$ cat config.mk
export PLATFORM = asap7
export DESIGN_NAME = bp_btb
export DESIGN_NICKNAME = d
export VERILOG_FILES = /design/src/rtl/bp_pkg.sv /design/src/rtl/bp_sat_counter.sv /design/src/rtl/bp_btb.sv
export SDC_FILE = /design/constraint.sdc
export NUM_CORES = 1
export LEC_CHECK = 0
export CAP_MARGIN = 15
export CORE_ASPECT_RATIO = 0.5
export CORE_MARGIN = 1
export CORE_UTILIZATION = 25
export CORNER = WC
export CTS_BUF_LIST = BUFx4_ASAP7_75t_R
export CTS_CLUSTER_DIAMETER = 8
export CTS_CLUSTER_SIZE = 24
export DETAILED_ROUTE_END_ITERATION = 16
export DONT_BUFFER_PORTS = 1
export PLACE_DENSITY_LB_ADDON = 0.2
export SETUP_SLACK_MARGIN = 15.0
export SLEW_MARGIN = 20
export SYNTH_ARGS = -nofsm -noshare
export SYNTH_HDL_FRONTEND = slang
export SYNTH_SLANG_ARGS = --single-unit
export TNS_END_PERCENT = 10
$ cat constraint.sdc
# times in ps, capacitances in fF
create_clock -name clk -period 1200 [get_ports clk]
set_input_delay 300 -clock clk [delete_from_list [all_inputs] [get_ports clk]]
set_output_delay 300 -clock clk [all_outputs]
set_load 0.5 [all_outputs]
$ cat src/rtl/bp_pkg.sv
// Shared constants and types for the branch target buffer.
// The 2-bit direction counter encoding is common to the table and the counter sub-module.
package bp_pkg;

  localparam int unsigned BP_CNT_W  = 2;
  localparam int unsigned BP_ADDR_W = 32;

  localparam logic [BP_CNT_W-1:0] BP_SNT = 2'b00;
  localparam logic [BP_CNT_W-1:0] BP_WNT = 2'b01;
  localparam logic [BP_CNT_W-1:0] BP_WT  = 2'b10;
  localparam logic [BP_CNT_W-1:0] BP_ST  = 2'b11;

  // Default-width table entry; the top re-declares it at its own ADDR_W.
  typedef struct packed {
    logic                 valid;
    logic [BP_ADDR_W-1:0] tag;
    logic [BP_ADDR_W-1:0] target;
    logic [BP_CNT_W-1:0]  cnt;
  } bp_entry_t;

endpackage

$ cat src/rtl/bp_sat_counter.sv
// Next-state logic for a 2-bit saturating taken/not-taken counter.
module bp_sat_counter
  import bp_pkg::*;
(
  input  logic [BP_CNT_W-1:0] cnt,
  input  logic                taken,
  output logic [BP_CNT_W-1:0] cnt_next
);

  always_comb begin
    cnt_next = cnt;
    if (taken) begin
      if (cnt != BP_ST) cnt_next = cnt + BP_CNT_W'(1);
    end else begin
      if (cnt != BP_SNT) cnt_next = cnt - BP_CNT_W'(1);
    end
  end

endmodule

$ cat src/rtl/bp_btb.sv
// Fully associative branch target buffer with round-robin allocation and
// per-entry 2-bit direction counters; prediction is combinational from f_pc.
module bp_btb
  import bp_pkg::*;
#(
  parameter int unsigned          ENTRIES  = 4,
  parameter int unsigned          ADDR_W   = 32,
  parameter logic [BP_CNT_W-1:0]  CNT_INIT = BP_WNT
) (
  input  logic              clk,
  input  logic              rst_n,
  input  logic [ADDR_W-1:0] f_pc,
  output logic [ADDR_W-1:0] f_predict_addr,
  output logic              f_predict_valid,
  input  logic              d_is_branch,
  input  logic [ADDR_W-1:0] d_pc,
  input  logic [ADDR_W-1:0] d_target,
  input  logic              x_valid,
  input  logic [ADDR_W-1:0] x_pc,
  input  logic              x_taken,
  input  logic [ADDR_W-1:0] x_target
);

  localparam int unsigned IDX_W = (ENTRIES > 1) ? $clog2(ENTRIES) : 1;

  typedef struct packed {
    logic                valid;
    logic [ADDR_W-1:0]   tag;
    logic [ADDR_W-1:0]   target;
    logic [BP_CNT_W-1:0] cnt;
  } entry_t;

  entry_t              tbl_q [ENTRIES];
  entry_t              tbl_d [ENTRIES];
  logic [IDX_W-1:0]    rr_q;
  logic [IDX_W-1:0]    rr_d;

  logic [ENTRIES-1:0]  f_hit;
  logic [ENTRIES-1:0]  d_hit;
  logic [ENTRIES-1:0]  x_hit;
  logic [IDX_W-1:0]    f_idx;
  logic [IDX_W-1:0]    x_idx;
  logic                alloc;
  logic                train;
  logic [BP_CNT_W-1:0] x_cnt_next;

  // Three parallel tag comparator banks, all against pre-edge state.
  always_comb begin
    for (int unsigned i = 0; i < ENTRIES; i++) begin
      f_hit[i] = tbl_q[i].valid && (tbl_q[i].tag == f_pc);
      d_hit[i] = tbl_q[i].valid && (tbl_q[i].tag == d_pc);
      x_hit[i] = tbl_q[i].valid && (tbl_q[i].tag == x_pc);
    end
  end

  // Lowest matching index wins; the descending scan leaves it last.
  always_comb begin
    f_idx = '0;
    x_idx = '0;
    for (int i = int'(ENTRIES) - 1; i >= 0; i--) begin
      if (f_hit[i]) f_idx = IDX_W'(i);
      if (x_hit[i]) x_idx = IDX_W'(i);
    end
  end

  always_comb begin
    f_predict_valid = 1'b0;
    f_predict_addr  = '0;
    if ((|f_hit) && tbl_q[f_idx].cnt[1]) begin
      f_predict_valid = 1'b1;
      f_predict_addr  = tbl_q[f_idx].target;
    end
  end

  assign alloc = d_is_branch && !(|d_hit);
  assign train = x_valid && (|x_hit);

  bp_sat_counter u_sat_counter (
    .cnt      (tbl_q[x_idx].cnt),
    .taken    (x_taken),
    .cnt_next (x_cnt_next)
  );

  // Train first, then allocate, so an allocation onto the trained entry wins.
  always_comb begin
    for (int unsigned i = 0; i < ENTRIES; i++) begin
      tbl_d[i] = tbl_q[i];
    end
    rr_d = rr_q;
    if (train) begin
      tbl_d[x_idx].cnt = x_cnt_next;
      if (x_taken) tbl_d[x_idx].target = x_target;
    end
    if (alloc) begin
      tbl_d[rr_q].valid  = 1'b1;
      tbl_d[rr_q].tag    = d_pc;
      tbl_d[rr_q].target = d_target;
      tbl_d[rr_q].cnt    = CNT_INIT;
      rr_d               = rr_q + IDX_W'(1);
    end
  end

  always_ff @(posedge clk) begin
    if (!rst_n) begin
      for (int unsigned i = 0; i < ENTRIES; i++) begin
        tbl_q[i].valid <= 1'b0;
      end
      rr_q <= '0;
    end else begin
      for (int unsigned i = 0; i < ENTRIES; i++) begin
        tbl_q[i] <= tbl_d[i];
      end
      rr_q <= rr_d;
    end
  end

endmodule
After elaboration in Yosys (flattened, before gate mapping):

Memory sizes are Yosys's and may differ from the RTL's.
Cells that the tools add are included.

* add/subtract/negate cells: 3
* magnitude comparators: 4
* equality and inequality tests: 13
* muxes and demuxes: 40
* bitwise gates (word level): 6
* reduce and logical (&&, ||, !) cells: 22

Operator list (number)
* $bwmux 268: 6
* $demux 67 s2: 6
* $mux 268: 3
* $eq 32x32->1: 12
* $mux 34: 2
* $mux 67: 1
* $mux 66: 1
* $mux 32: 1
* $mux 2: 13
* $logic_and 1x1->1: 17
* $reduce_or 4->1: 3
* $mux 1: 7
* $ge 3x3->1 const B: 2
* $lt 3x1->1 const B: 2
* $not 2->3: 2
* $add 2x1->2 const B: 2
* $or 1x1->1: 4
* $ne 2x2->1 const B: 1
* $reduce_bool 2->1: 1
* $sub 2x1->2 const B: 1
* $logic_not 1->1: 1

* bits in registers: 2
* RAM bits: 268
* input bits: 165
* output and inout port bits: 33
* word-level logic and storage cells: 90
* memories kept: 1

Memory list
* tbl_q: depth 4, bits a word 67, read ports 6, clocked after memory_dff 0, wr ports 4, line bp_btb.sv:33 `entry_t tbl_q [ENTRIES];`

Depth between registers and ports, before layout:

Gate-level depths: netlist of run 1.
An unclocked memory read counts as a cell.

* depth in word-level cells: 22
* depth in mapped cells: 14
* gate-level depth less buffers: 10

By module:

Synthesis of run 1 repeated with hierarchy kept, for this count alone.

* cells, all modules: 2305
* area total of the unflattened synthesis: 289.486 µm²

Modules (own cells, without submodules)
* bp_btb: instances 1, cells an instance 2302, area an instance 289.180 µm²
* bp_sat_counter: instances 1, cells an instance 3, area an instance 0.306 µm²

Least setup slack after synthesis of run 1:

No wires, ideal clock.

* kind: in2out
* start: in f_pc[15]
* end: out f_predict_addr[11]
* data arrival time: 914.9 ps
* required time: 900.0 ps
* path slack: -14.9 ps
* stages: 14
* buffers on the path: 4
* cells stage by stage: BUFx2 -> OAI22x1 -> OR5x1 -> OR5x1 -> OR5x1 -> OR5x1 -> AO21x1 -> BUFx3 -> OR2x2 -> AO21x1 -> OA211x2 -> BUFx6f -> BUFx6f -> OA21x2

* cells in the longest elaborated chain, start to end: 9

RTL lines
* start, declared: line bp_btb.sv:12 `input logic [ADDR_W-1:0] f_pc,`
* $eq 32x32->1: line bp_btb.sv:50 `f_hit[i] = tbl_q[i].valid && (tbl_q[i].tag == f_pc);`
* $logic_and 1x1->1: line bp_btb.sv:50
* $mux 2 (4 in series): line bp_btb.sv:61 `if (f_hit[i]) f_idx = IDX_W'(i);`
* $mem_v2 4x67
* $logic_and 1x1->1: line bp_btb.sv:69 `if ((|f_hit) && tbl_q[f_idx].cnt[1]) begin`
* $mux 32 *: line bp_btb.sv:69
* end, declared: line bp_btb.sv:13 `output logic [ADDR_W-1:0] f_predict_addr,`

Mark *: on every way between the ends. The rest lies on a longest branch, timed or not.

==> results of run 1 <==
-- cell families (layout without fill, tap and decap cells) --
logic type | count (synthesis) | after routing | synth area share
AO/OA/AOI/OAI | 735 | 735 | 0.3040
AND/OR/NAND/NOR | 689 | 689 | 0.2232
buffers and inverters | 413 | 281 | 0.09299
flip-flops | 270 | 270 | 0.2707
XOR/XNOR | 197 | 197 | 0.1087
adder cells (fa/ha/maj) | 1 | 1 | 0.0004512
-- metal layers --
layer,up-vias,part of all wire
M1,7997,-
M2,13190,0.38
M3,1994,0.43
M4,435,0.13
M5,8,0.055
M6,0,0.0014
M7,-,0
-- registers in the layout, indices dropped and copies added, names as in the netlist --
name,flops
tbl_q,268
rr_q,2
-- cells in the final DEF, fill, tap and decap left out, types with 23 or more instances in the layout --
cell and instances:
OR4x1 83, AO21x1 130, BUFx4 25, AND4x1 34, OAI22x1 100, AO22x1 131, BUFx2 66, NAND2x1 198
DFFHQNx1 253, INVx1 134, OR5x1 59, NOR2x1 177, AND2x2 48, AO32x1 33, XNOR2x2 120, OR3x1 23
AO221x1 36, OA21x2 135, AOI22x1 68, XOR2x2 75, OA211x2 74
-- through the flow --
| stage | power (mW) | std cells | setup TNS (ps) | hold WS, ps |
|---|---|---|---|---|
| 2_1_floorplan | 0.6904 | 2305 | 0 | 75.07 |
| 3_3_place_gp | 0.7289 | 2324 | -52.53 | 76.95 |
| 3_5_place_dp | 0.7265 | 2324 | -66.54 | 77.50 |
| 4_1_cts | 0.8689 | 2392 | -337.0 | 76.95 |
| 5_1_grt | 0.8990 | 2396 | -1322 | 79.70 |
| 6_report | 0.8753 | 2396 | -17.64 | 76.42 |
-- how the worst max path moves through the flow --
stage,from,end,slack [ps],cells after the start
finish,tbl_q[0][63],f_predict_addr[2],-4,11
CTS,tbl_q[3][59],f_predict_addr[18],-13,11
floorplan,f_pc[27],f_predict_addr[11],15,14
global placement,f_pc[10],f_predict_addr[5],-8,12
detailed placement,f_pc[10],f_predict_addr[5],-9,12
global route,tbl_q[3][49],f_predict_addr[5],-43,12
-- cells in the mapped netlist, drive strengths merged --
cell / instances
AND2: 50
AND3: 18
AND4: 34
AND5: 18
AO21: 133
AO22: 131
AO221: 36
AO32: 33
AOI21: 6
AOI211: 1
AOI22: 68
AOI221: 1
BUF: 278
DFFHQN: 270
INV: 135
MAJ: 1
NAND2: 200
NAND3: 6
NOR2: 177
OA21: 135
OA211: 74
OA22: 12
OA222: 3
OAI21: 2
OAI22: 100
OR2: 21
OR3: 23
OR4: 83
OR5: 59
XNOR2: 122
XOR2: 75
-- layout make-up --
class	count	area [µm²]	share of cell area
repair buffers	102	9.390	0.03200
inverters	135	5.919	0.02017
clock inverters	19	4.870	0.01659
flip-flops and latches	270	78.98	0.2691
well taps	223	6.503	0.02216
clock buffers	25	2.552	0.008695
multi-input cells	1622	185.2	0.6312
-- power groups by stage --
stage                     clock network, mW  registers (mW)  logic, mW
final                                 0.140           0.405      0.330
after CTS                             0.143           0.401      0.325
after floorplan                           0           0.358      0.333
after detailed placement                  0           0.414      0.312
after global placement                    0           0.416      0.313
after global routing                  0.151           0.407      0.341
-- timing repair --
item	in CTS	in global routing
setup buffers	24	1
cloned	0	1
resized for setup	19	5
endpoints found under the setup margin	33	33
pin swaps	0	3
==> reports/results.ini, run 1 <==
[clock_network]
clk_latency_ps=176
ctsHtreeMaxLevel=1
cts.sinks=270
clockRootBuffer=BUFx4
clockBufferDepth=3
cts_hold_buf=0
tritoncts=built
numCtsBuffers=24
clk_pin_slew_ps=54

[worst_hold_path]
min_path_type=reg -> reg
min_delay_path_depth=1
hold_end=tbl_q[2][14]
holdCritStartpoint=tbl_q[2][14]

[grt]
grt_pass1_vias=19650
use_m2=0.2217
gr-usage-m4=0.05045
overflow=0
grtUsagem3=0.1857
grt_pass1_wl_um=15050
grt_max_degree=157
grt_usage=0.09942
grt.busiest_layer=M2

[power_and_ir_drop]
comb_power_share=0.377
swShare=0.3645
pwr-share-seq=0.463
p_sw_uw=319.0
power_leakage_nw=3176
power.density_mw_per_mm2=2983
p_clk_frac=0.160
ir_drop_mv=0.7957
intPower_uw=553.1

[drt]
wl_per_cell_um=4.770
m2_length_um=4341
remaining_drc_errors=0
ant_nets=0
route.m4.wl_um=1490
dr.pass1.iters=4
via_per_inst=9.861
vias=23630
wl_m3_um=4955
routed_wl_um=11430
drt_iter0_markers=592

[setup_path]
cp_slowest_stage_delay_ps=147
path_class=reg -> out
crit_path_end_kind=primary output
crit_path_start_kind=flop
required_ps=900
cpMostUsedCell=OR5x1
cpMaxStageDelayCell=DFFHQNx1
regToRegSetupSlack_ps=245
cp_max_fo=32
critical_path.reg2reg.startpoint=tbl_q[0][42]
crit_chain=AND2x2, OR5x1, OR5x1, OR4x1, OAI22x1, AO21x2, BUFx6f, BUFx3, NAND2x1, OA211x2, OA21x2
rr_worst_depth=11
cpLargestDelayFamily=simple AND/OR/NAND/NOR gates
crit_buf_inv=2
cp_data_arrival_time_ps=904
regToRegEndpoint=tbl_q[0][1]

[die]
die-area_mm2=0.001312
num_rows=89
die_y_um=26.12
ioPinCount=198
die_w_um=50.24
start_util=0.2513
coreArea_mm2=0.001157

[placement]
dpl_worst_slack_ps=-9.018
place_congestion=0.6557
portBuffers=0
post_dp_cell_area_um2=283.1
dpl.hpwl_um=8309

[finish]
drive_gt1_frac=0.3042
antenna_cells=0
nNetsFinal=2320
fin_util=0.2535
design_area_um2=293.5
n_fill_cell=5001
area_growth_pct=0.8925

[yosys]
synth_area_leader_cell=DFFHQNx1
ys_warn_count=1
synthTopCellsByArea=DFFHQNx1 27%, XNOR2x2 6.6%, BUFx2 6.2%
synthCells=2305
netlist_area_um2=290.9
synth-seq-cells=270
syn_nets=2470
ys_seq_area_frac=0.2707
synth_top_cell_area_share=0.2707
yosysUniqueCellTypes=37
syn_avg_cell_area_um2=0.1262

[sta]
period_needed_ps=1204
worst_slack_ps=-4.205
slew_headroom=0.2191
maxSlewViolCount=0
hold_viol=0
fin_worst_skew_ps=26.78
max_freq_ghz=0.8304
rsz0062_at_grt=true
worstMarginPinSlew_ps=249.9
setup_viol=9
fin_crit_sh=1.004

[status]
status=finished with violations
violations=setup timing

[flow_run]
drv_cap=0

No activity file was read; power rests on OpenSTA's default activity.
==> run 2, diff against run 1 <==
--- a/config.mk
+++ b/config.mk
@@ -17,6 +17,7 @@
 export DONT_BUFFER_PORTS = 1
 export PLACE_DENSITY_LB_ADDON = 0.2
 export SETUP_SLACK_MARGIN = 15.0
+export SKIP_CTS_REPAIR_TIMING = 1
 export SLEW_MARGIN = 20
 export SYNTH_ARGS = -nofsm -noshare
 export SYNTH_HDL_FRONTEND = slang
==> reports/results.ini, run 2 (same netlist as run 1, synthesis figures left out) <==
[placement]
portBuffers=0  ; unchanged
post_dp_cell_area_um2=283.1  ; unchanged
dp.cells=2324  ; unchanged
place_congestion=0.6557  ; unchanged
dpl.hpwl_um=8309  ; unchanged

[die]
die-area_mm2=0.001312  ; unchanged
die_w_um=50.24  ; unchanged
die_y_um=26.12  ; unchanged
coreArea_mm2=0.001157  ; unchanged
ioPinCount=198  ; unchanged
num_rows=89  ; unchanged
start_util=0.2513  ; unchanged

[finish]
antenna_cells=0  ; unchanged
regMostFlops=tbl_q
final_common_cell=DFFHQNx1
final_cell_mix=252 x DFFHQNx1, 198 x NAND2x1, 177 x NOR2x1
instances_no_fill=2403  ; +0.29%
design_area_um2=293.9  ; +0.17%
largest_register_ff_count=268  ; unchanged
drive_gt1_frac=0.3069  ; +0.002693
area_growth_pct=1.063
nNetsFinal=2327  ; +0.30%
reg_top3=tbl_q x268, rr_q x2

[power_and_ir_drop]
comb_power_share=0.375  ; -0.002
p_clk_frac=0.160  ; about the same
power.density_mw_per_mm2=2980  ; about the same
ir_drop_mv=0.7881  ; -0.95%
power_leakage_nw=3185  ; +0.26%
p_sw_uw=318.3  ; -0.23%
swShare=0.3634  ; -0.001130
pwr-share-seq=0.465  ; +0.002
power.total_uw=876.1  ; about the same
intPower_uw=554.5  ; +0.26%

[sta]
holdWs_ps=76.39  ; -0.02950 ps
maxSlewViolCount=0  ; unchanged
setup_viol=28  ; +19
hold_viol=0  ; unchanged
max_freq_ghz=0.8306  ; about the same
period_needed_ps=1204  ; -0.1962 ps
worstMarginPinSlew_ps=252.1  ; +2.183 ps
slew_headroom=0.2123  ; -0.006823
rsz0062_at_grt=true
fin_crit_sh=1.003  ; about the same
fin_worst_skew_ps=25.87  ; -0.9068 ps
worst_slack_ps=-4.008  ; +0.1962 ps

[drt]
via_per_inst=9.931  ; +0.71%
drt_iter0_markers=509  ; -14%
wl_per_cell_um=4.733  ; -0.78%
remaining_drc_errors=0  ; unchanged
routed_wl_um=11370  ; -0.49%
dr.pass1.iters=6  ; +2
vias=23870  ; +1.0%
ant_nets=0  ; unchanged

[setup_path]
cpMaxStageDelayCell=DFFHQNx1
cp_data_arrival_time_ps=904  ; about the same
required_ps=900  ; about the same
cpLargestDelayFamily=simple AND/OR/NAND/NOR gates
crit_path_end_kind=primary output
cp_max_fo=32  ; unchanged
regToRegSetupSlack_ps=246  ; about the same
crit_buf_inv=4  ; +2
crit_chain=XNOR2x2, OR5x1, OR4x1, OR4x1, INVx1, OA22x2, BUFx2, NOR2x1, BUFx2, BUFx6f, OA211x2, OA21x2
crit_path_start_kind=flop
path_class=reg -> out
cp_slowest_stage_delay_ps=138  ; -9 ps

[worst_hold_path]
min_path_type=reg -> reg

[clock_network]
cts.sinks=270  ; unchanged
clk_pin_slew_ps=66  ; +12 ps
clockBufferDepth=3  ; unchanged
numCtsBuffers=24  ; unchanged
ctsHtreeMaxLevel=1  ; unchanged
tritoncts=built
clk_latency_ps=175  ; about the same
clockRootBuffer=BUFx4

[status]
violations=setup timing
status=finished with violations

[grt]
grt_usage=0.09863  ; -0.0007937
grt_pass1_vias=19540  ; -0.55%
grt_pass1_wl_um=14940  ; -0.71%
grt_max_degree=157  ; unchanged
overflow=0  ; unchanged

[flow_run]
drv_cap=0  ; unchanged

run 2: layer usage:
layer,vias up,track usage,routed length [µm]
M1,8011,-,-
M2,13380,0.2186,4278
M3,2030,0.1848,4942
M4,431,0.05002,1505
M5,8,0.03034,639
M6,2,0,4
M7,-,0,2
run 2: worst paths after layout:
| check | from | to | cells after the start |
|---|---|---|---|
| worst min-delay path | tbl_q[2][14] | tbl_q[2][14] | 1 |
| worst max register to register | tbl_q[0][42] | tbl_q[0][1] | 11 |
| worst min register to register | tbl_q[2][14] | tbl_q[2][14] | 1 |
| worst max-delay path | tbl_q[2][51] | f_predict_addr[31] | 12 |
run 2: per-stage QoR:
stage          setup slack [ps]  utilization  TNS (ps)
6_report                 -4.008       0.2540    -65.04
5_1_grt                  -50.22       0.2540     -1564
3_3_place_gp             -8.350       0.2446    -52.53
3_5_place_dp             -9.018       0.2446    -66.54
4_1_cts                  -69.94       0.2510     -2046
2_1_floorplan             15.06            -         0
run 2: final cells by class:
type | instances | area (µm²)
Tap cell | 223 | 6.503
Clock buffer | 25 | 2.552
Sequential cell | 270 | 78.99
Timing Repair Buffer | 109 | 9.871
Inverter | 135 | 5.919
Fill cell | 4987 | 863.5
Clock inverter | 19 | 4.870
Multi-Input combinational cell | 1622 | 185.2
run 2: power by group through the flow:
stage | logic [mW] | registers [mW] | clock network [mW]
floorplan | 0.333 | 0.358 | 0
global placement | 0.313 | 0.416 | 0
detailed placement | 0.312 | 0.414 | 0
CTS | 0.314 | 0.405 | 0.142
global route | 0.340 | 0.409 | 0.151
finish | 0.329 | 0.407 | 0.140
